==> config.mk <==
export PLATFORM = ihp-sg13g2
export DESIGN_NAME = serdes_rx_flat
export DESIGN_NICKNAME = d
export VERILOG_FILES = /design/src/rtl/serdes_pkg.sv /design/src/rtl/serdes_rx_if.sv /design/src/rtl/serdes_sync2.sv /design/src/rtl/serdes_rx.sv /design/src/flat_wrapper.sv
export SDC_FILE = /design/constraint.sdc
export NUM_CORES = 1
export LEC_CHECK = 0
export ABC_AREA = 0
export BUFFER_PORTS_ARGS = -buffer_cell sg13g2_buf_2
export CAP_MARGIN = 0
export CELL_PAD_IN_SITES_DETAIL_PLACEMENT = 0
export CELL_PAD_IN_SITES_GLOBAL_PLACEMENT = 1
export CORE_MARGIN = 17
export CORE_UTILIZATION = 51
export DETAILED_ROUTE_END_ITERATION = 10
export HOLD_SLACK_MARGIN = 0.1
export PLACE_DENSITY = 0.94
export SLEW_MARGIN = 20
export SYNTH_ARGS = -nofsm -noshare
export SYNTH_HDL_FRONTEND = slang
export SYNTH_HIERARCHICAL = 1
export SYNTH_SLANG_ARGS = --single-unit
==> constraint.sdc <==
create_clock -name CLOCK_50 -period 1.6 [get_ports CLOCK_50]
set_input_delay 0.4 -clock CLOCK_50 [delete_from_list [all_inputs] [get_ports CLOCK_50]]
set_output_delay 0.4 -clock CLOCK_50 [all_outputs]
set_load 0.01 [all_outputs]
==> src/rtl/serdes_pkg.sv <==
// rtl/serdes_pkg.sv - shared serial frame constants, RX state encoding, parity helper
package serdes_pkg;

  localparam logic START_BIT = 1'b0;
  localparam logic STOP_BIT  = 1'b1;
  localparam int   DATA_W    = 8;

  typedef enum logic [2:0] {
    ST_WAIT_HIGH,
    ST_IDLE,
    ST_START,
    ST_DATA,
    ST_PARITY,
    ST_STOP
  } rx_state_t;

  // Even parity: the parity bit makes the total count of ones even.
  function automatic logic even_par(input logic [DATA_W-1:0] d);
    return ^d;
  endfunction

endpackage

==> src/rtl/serdes_rx_if.sv <==
// rtl/serdes_rx_if.sv - serial line in, received byte and status out
interface serdes_rx_if;
  import serdes_pkg::*;

  logic              Sin;
  logic [DATA_W-1:0] Pout;
  logic              valid;
  logic              err;
  logic              busy;

  modport master (output Sin, input Pout, input valid, input err, input busy);
  modport slave  (input Sin, output Pout, output valid, output err, output busy);

endinterface

==> src/rtl/serdes_sync2.sv <==
// rtl/serdes_sync2.sv - two-flop synchronizer that resets to the idle-high line level
module serdes_sync2 (
  input  logic i_clk,
  input  logic i_resetn,
  input  logic i_d,
  output logic o_q
);

  logic r_meta;
  logic r_q;

  always_ff @(posedge i_clk) begin
    if (!i_resetn) begin
      r_meta <= 1'b1;
      r_q    <= 1'b1;
    end else begin
      r_meta <= i_d;
      r_q    <= r_meta;
    end
  end

  assign o_q = r_q;

endmodule

==> src/rtl/serdes_rx.sv <==
// rtl/serdes_rx.sv - oversampled UART-style frame receiver with parity and framing checks
module serdes_rx
  import serdes_pkg::*;
#(
  parameter int CLKS_PER_BIT = 4,
  parameter bit PARITY_EN    = 1'b1
) (
  input  logic        CLOCK_50,
  input  logic        resetN,
  serdes_rx_if.slave  bus
);

  localparam int H     = CLKS_PER_BIT / 2;
  localparam int CNT_W = (CLKS_PER_BIT > 2) ? $clog2(CLKS_PER_BIT) : 1;
  localparam logic [CNT_W-1:0] CNT_LAST = CNT_W'(CLKS_PER_BIT - 1);
  localparam logic [CNT_W-1:0] CNT_HALF = CNT_W'(H - 1);
  localparam logic [2:0]       IDX_LAST = 3'(DATA_W - 1);

  rx_state_t         r_state, w_state;
  logic [CNT_W-1:0]  r_cnt, w_cnt;
  logic [2:0]        r_idx, w_idx;
  logic [DATA_W-1:0] r_shift, w_shift;
  logic              r_perr, w_perr;
  logic [DATA_W-1:0] r_pout, w_pout;
  logic              r_valid, w_valid;
  logic              r_err, w_err;
  logic              w_s;
  logic              w_cnt_done;

  serdes_sync2 u_sync (
    .i_clk    (CLOCK_50),
    .i_resetn (resetN),
    .i_d      (bus.Sin),
    .o_q      (w_s)
  );

  assign w_cnt_done = (r_cnt == CNT_LAST);

  always_ff @(posedge CLOCK_50) begin
    if (!resetN) begin
      r_state <= ST_WAIT_HIGH;
      r_cnt   <= '0;
      r_idx   <= '0;
      r_shift <= '0;
      r_perr  <= 1'b0;
      r_pout  <= '0;
      r_valid <= 1'b0;
      r_err   <= 1'b0;
    end else begin
      r_state <= w_state;
      r_cnt   <= w_cnt;
      r_idx   <= w_idx;
      r_shift <= w_shift;
      r_perr  <= w_perr;
      r_pout  <= w_pout;
      r_valid <= w_valid;
      r_err   <= w_err;
    end
  end

  always_comb begin
    w_state = r_state;
    w_cnt   = r_cnt;
    w_idx   = r_idx;
    w_shift = r_shift;
    w_perr  = r_perr;
    w_pout  = r_pout;
    w_valid = 1'b0;
    w_err   = r_err;

    case (r_state)
      // A line held low (break) must return high before a new start is accepted.
      ST_WAIT_HIGH: begin
        if (w_s) w_state = ST_IDLE;
      end

      ST_IDLE: begin
        if (w_s == START_BIT) begin
          w_cnt   = '0;
          w_state = ST_START;
        end
      end

      ST_START: begin
        if (r_cnt == CNT_HALF) begin
          if (w_s != START_BIT) begin
            w_state = ST_IDLE;
          end else begin
            w_cnt   = '0;
            w_idx   = '0;
            w_perr  = 1'b0;
            w_state = ST_DATA;
          end
        end else begin
          w_cnt = r_cnt + 1'b1;
        end
      end

      ST_DATA: begin
        if (w_cnt_done) begin
          w_shift[r_idx] = w_s;
          w_cnt          = '0;
          if (r_idx == IDX_LAST) w_state = PARITY_EN ? ST_PARITY : ST_STOP;
          else                   w_idx   = r_idx + 1'b1;
        end else begin
          w_cnt = r_cnt + 1'b1;
        end
      end

      ST_PARITY: begin
        if (w_cnt_done) begin
          w_perr  = w_s ^ even_par(r_shift);
          w_cnt   = '0;
          w_state = ST_STOP;
        end else begin
          w_cnt = r_cnt + 1'b1;
        end
      end

      // Leaving to IDLE mid-stop-bit lets a back-to-back start edge be caught.
      ST_STOP: begin
        if (w_cnt_done) begin
          w_cnt = '0;
          if (w_s != STOP_BIT) begin
            w_err   = 1'b1;
            w_state = ST_WAIT_HIGH;
          end else if (r_perr) begin
            w_err   = 1'b1;
            w_state = ST_IDLE;
          end else begin
            w_pout  = r_shift;
            w_valid = 1'b1;
            w_err   = 1'b0;
            w_state = ST_IDLE;
          end
        end else begin
          w_cnt = r_cnt + 1'b1;
        end
      end

      default: w_state = ST_WAIT_HIGH;
    endcase
  end

  assign bus.Pout  = r_pout;
  assign bus.valid = r_valid;
  assign bus.err   = r_err;
  assign bus.busy  = !((r_state == ST_WAIT_HIGH) || (r_state == ST_IDLE));

endmodule

==> src/flat_wrapper.sv <==
// flat-port wrapper written by rule: the top's interface ports become plain ports
module serdes_rx_flat import serdes_pkg::*;
#(
  parameter int CLKS_PER_BIT = 4,
  parameter bit PARITY_EN    = 1'b1
)
  (CLOCK_50, resetN, bus_Sin, bus_Pout, bus_valid, bus_err, bus_busy);
  serdes_rx_if bus_i ();
  input  logic CLOCK_50;
  input  logic resetN;
  input wire logic [$bits(bus_i.Sin)-1:0] bus_Sin;
  output wire logic [$bits(bus_i.Pout)-1:0] bus_Pout;
  output wire logic [$bits(bus_i.valid)-1:0] bus_valid;
  output wire logic [$bits(bus_i.err)-1:0] bus_err;
  output wire logic [$bits(bus_i.busy)-1:0] bus_busy;
  assign bus_i.Sin = bus_Sin;
  assign bus_Pout = bus_i.Pout;
  assign bus_valid = bus_i.valid;
  assign bus_err = bus_i.err;
  assign bus_busy = bus_i.busy;
  serdes_rx #(.CLKS_PER_BIT(CLKS_PER_BIT), .PARITY_EN(PARITY_EN)) u_core (.CLOCK_50(CLOCK_50), .resetN(resetN), .bus(bus_i));
endmodule
==> out/results.md <==
| Group | Metric | Reported |
|---|---|---|
| critical path | Data required time at the worst endpoint | 1.70 ns |
| grt | Overall track demand over capacity in global routing | 6.13% |
| logic synthesis | Main combinational cell family by area after synthesis | simple AND/OR/NAND/NOR gates |
| power | Sw Share | 21.0% |
| die | Area of the core | 5450 µm² |
| flow run | Max-cap viol count | 0 |
| routing | WL/cell | 20.5 µm |
| routing | Total via count in the routed design | 1354 |
| placement | # port buffers | 13 |
| critical path | Critical path's largest stage delay | 0.25 ns |
| clock tree | Maximum buffer depth of the clock tree | 2 |
| sta | Slew at the pin with the worst max-slew slack | 0.312 ns |
| routing | Drc violations | 0 |
| cells and area | Area of the multi-input gates | 1320 µm² |
| placement | Final weighted congestion of routability-driven global placement | 0.468 |
| routing | WL Metal2 | 2610 µm |
| sta | Minimum clock period after layout | 1.37 ns |
| routing | Metal3 Routed Length | 2010 µm |
| logic synthesis | Avg Synthesized Cell Area | 16.3 µm² |
| clock tree | Insertion delay to the later sink of the worst-skew pair | 0.21 ns |
| clock tree | H-tree levels | 3 |
| logic synthesis | Library cells used by synthesis | 28 |
| die | Well-Tap Cells | 0 |
| power | Seq pwr share | 61.1% |
| sta | Normalized max-slew margin | 87.6% |
| critical path | Arrival @ worst endpoint | 1.47 ns |
| power | Net switching power figure | 0.359 mW |
| grt | Via count of the first global-routing pass | 1415 |
| routing | Routed Antenna Nets | 0 |
| cells and area | Antenna diodes | 0 |
| logic synthesis | Simple logic cell fraction of the synthesized area | 23.0% |
| grt | GRT overflow | 0 |
| sta | Maximum clock rate | 0.728 GHz |
| power | Internal power summed over all cells | 1.35 mW |
| cells and area | Layout cell share with drive strength beyond 1 | 10.9% |
| clock tree | Post-CTS setup-driven buffer insertion count | 0 |
| critical path | Crit Path Class | reg -> reg |
| logic synthesis | Share of synthesized area spent on multiplexers | 6.07% |
| clock tree | CTS tree | done |
| logic synthesis | Yosys reg bits | 29 |
| logic synthesis | Number of cells produced by synthesis | 183 |
| placement | Dpl hpwl | 3810 µm |
| clock tree | Clock transition at the register clock pins on the worst setup and hold paths after CTS | 0.04 ns |
| cells and area | Fraction of the core area covered by cells at the end of the flow | 62.6% |
| run status | Outcome | finished clean |
| critical path | CP max-delay cell | sg13g2_dfrbpq_1 |
| grt | Antenna violations before repair | 0 |
| grt | Global-route wire length before repair | 8310 µm |
| die | Die Height | 111 µm |
| routing | Number of detailed-routing iterations run before antenna repair | 4 |
| critical path | Max Fanout on Critical Path | 7 |
| sta | Slew Viols, Final | 0 |
| logic synthesis | XOR/XNOR share of the synthesized area | 4.37% |
| die | Initial standard-cell utilization of the core | 54.9% |
| clock tree | Resize count post-CTS | 0 |
| die | Die Span X | 111 µm |
| routing | DRT iter0 DRCs | 202 |
| clock tree | Number of buffers created by CTS | 9 |
| die | Count of pins on the block boundary | 14 |
| power | Leakage power of the design | 139 nW |
| clock tree | CTS Hold Bufs | 0 |
| die | DIE AREA | 12200 µm² |
| sta | Sum Neg Setup Slack | 0 ns |
| sta | Setup clock skew after layout | 0.00500 ns |
| critical path | Nature of the critical path startpoint | register |
| logic synthesis | Top flip-flop cell by instance count after synthesis | sg13g2_dfrbpq_1 |
| logic synthesis | Warnings from Yosys | 5 |
| critical path | Crit path capture type | register |
| power | Worst-case vdd ir drop | 3.90 mV |
| logic synthesis | Post-synthesis instance area | 2990 µm² |
| grt | Largest net degree at the start of global routing | 9 |
| cells and area | Final-layout fill cell count | 297 |
| cells and area | Most used cells in the layout excluding fill and tap cells | sg13g2_dfrbpq_1, sg13g2_tiehi, sg13g2_inv_1 |
| clock tree | Number of sinks handled by clock tree synthesis | 29 |
| clock tree | Master cell of the clock root buffer | sg13g2_buf_4 |
| sta | Part of the cycle the worst path needs | 85.9% |
| cells and area | Sequential standard cell area | 1420 µm² |
| routing | Mean number of vias per cell | 5.69 |
| die | Rows | 19 |
| sta | Final setup violation count | 0 |
| sta | Unrepaired setup endpoints after global routing | false |
| power | Portion of total power attributed to the clock network | 22.2% |
| cells and area | Area growth from synthesis to layout | 14.1% |
| power | Proportion of power drawn by combinational gates | 16.7% |
| cells and area | Layout net count | 240 |
| logic synthesis | Post-synthesis compound-gate area fraction | 10.9% |
| hold path | Class of the tightest hold or removal check | reg -> reg |
| critical path | Critical path, cell by cell | buf_1 -> nand3b_1 -> nor3_2 -> nand3_1 -> mux2_1 -> and2_1 |
| routing | Wire length on Metal4 | 236 µm |
| sta | Number of max-fanout violations in the final report | 0 |
| routing | Post-Route WL | 4870 µm |
| sta | Number of failing hold endpoints at the final stage | 0 |
| logic synthesis | Sequential share of the synthesized area | 47.5% |
| power | Total power density per cell area | 500 nW/µm² |
-- metal layers --
layer	global-route usage, %	vias to the layer above	share of wire, %
Metal2	16.1	579	54
Metal4	0.196	2	4.8
Metal3	9.13	46	41
Metal1	-	727	-
Metal5	0	-	0.43
-- through the flow --
step / total power [mW] / hold slack (ns) / setup slack [ns] / instance area (µm²) / std cells
finish: 1.71 / 0.279 / 0.226 / 3410 / 238
global route: 1.79 / 0.299 / 0.104 / 3410 / 238
CTS: 1.72 / 0.285 / 0.253 / 3410 / 238
detailed placement: 1.33 / 0.273 / 0.276 / 3260 / 226
global placement: 1.31 / 0.261 / 0.324 / 3260 / 226
floorplan: 1.30 / 0.252 / 0.545 / 3180 / 210
-- state kept, by name, summed over array words and instances (netlist names) --
register              flops
u_core/u_sync/r_meta      1
u_core/bus.valid          1
u_core/r_state            3
u_core/r_shift            8
u_core/r_idx              3
u_core/r_cnt              2
u_core/r_perr             1
u_core/u_sync/o_q         1
u_core/bus.err            1
u_core/bus.Pout           8
-- cell type report --
cell class              count  area share (%)
clock buffers               9            3.83
clock inverters             3           0.479
inverters                  15            2.39
multi-input cells         125            38.8
flip-flops and latches     29            41.6
tie cells                  29            6.17
repair buffers             28            6.70
-- power groups by stage --
stage | combinational, mW | sequential [mW] | clock (mW)
detailed placement | 0.278 | 1.05 | 0
floorplan | 0.258 | 1.04 | 0
CTS | 0.279 | 1.04 | 0.395
finish | 0.285 | 1.04 | 0.379
global placement | 0.260 | 1.05 | 0
global route | 0.315 | 1.04 | 0.425
-- logic make-up (layout without fill, tap and decap cells) --
logic type,after synthesis,in the layout
xor+xnor,9,9
compound gates,31,31
buf+inv,27,55
other cells,2,29
mux,10,10
flops,29,29
simple gates,75,75
-- critical path: cells and delay by family (launching register included) --
kind | cells | cell delay, ns
buffers and inverters | 1 | 0.16
flip-flops | 1 | 0.25
multiplexers | 1 | 0.16
AND/OR/NAND/NOR | 4 | 0.69
-- cells in the mapped netlist (3+ instances only) --
master | count | area, µm²
sg13g2_a21oi_1 | 6 | 54.4
sg13g2_a221oi_1 | 3 | 43.5
sg13g2_a22oi_1 | 11 | 119
sg13g2_and2_1 | 10 | 90.7
sg13g2_buf_1 | 5 | 36.3
sg13g2_buf_2 | 3 | 27.2
sg13g2_buf_8 | 3 | 70.8
sg13g2_dfrbpq_1 | 29 | 1420
sg13g2_inv_1 | 15 | 81.6
sg13g2_mux2_1 | 10 | 181
sg13g2_nand2_1 | 9 | 65.3
sg13g2_nand2b_1 | 6 | 54.4
sg13g2_nand3_1 | 11 | 99.8
sg13g2_nand3b_1 | 5 | 63.5
sg13g2_nand4_1 | 3 | 32.7
sg13g2_nor2_1 | 13 | 94.3
sg13g2_nor2b_1 | 4 | 36.3
sg13g2_nor3_1 | 6 | 54.4
sg13g2_o21ai_1 | 9 | 81.6
sg13g2_or2_1 | 3 | 27.2
sg13g2_xnor2_1 | 7 | 102
-- path summary, 6_finish.rpt --
| path | start | to | slack [ns] | cells past startpoint |
|---|---|---|---|---|
| worst max register to register | u_core/r_state[0]$_SDFFE_PN0P_ | u_core/r_shift[6]$_SDFFE_PN0P_ | 0.23 | 6 |
| worst max-delay path | u_core/r_state[0]$_SDFFE_PN0P_ | u_core/r_shift[6]$_SDFFE_PN0P_ | 0.23 | 6 |
| worst min register to register | u_core/u_sync/r_meta$_SDFF_PN1_ | u_core/u_sync/o_q$_SDFF_PN1_ | 0.28 | 1 |
| worst min-delay path | u_core/u_sync/r_meta$_SDFF_PN1_ | u_core/u_sync/o_q$_SDFF_PN1_ | 0.28 | 1 |
Note: power is estimated with default switching activity, not from simulation.
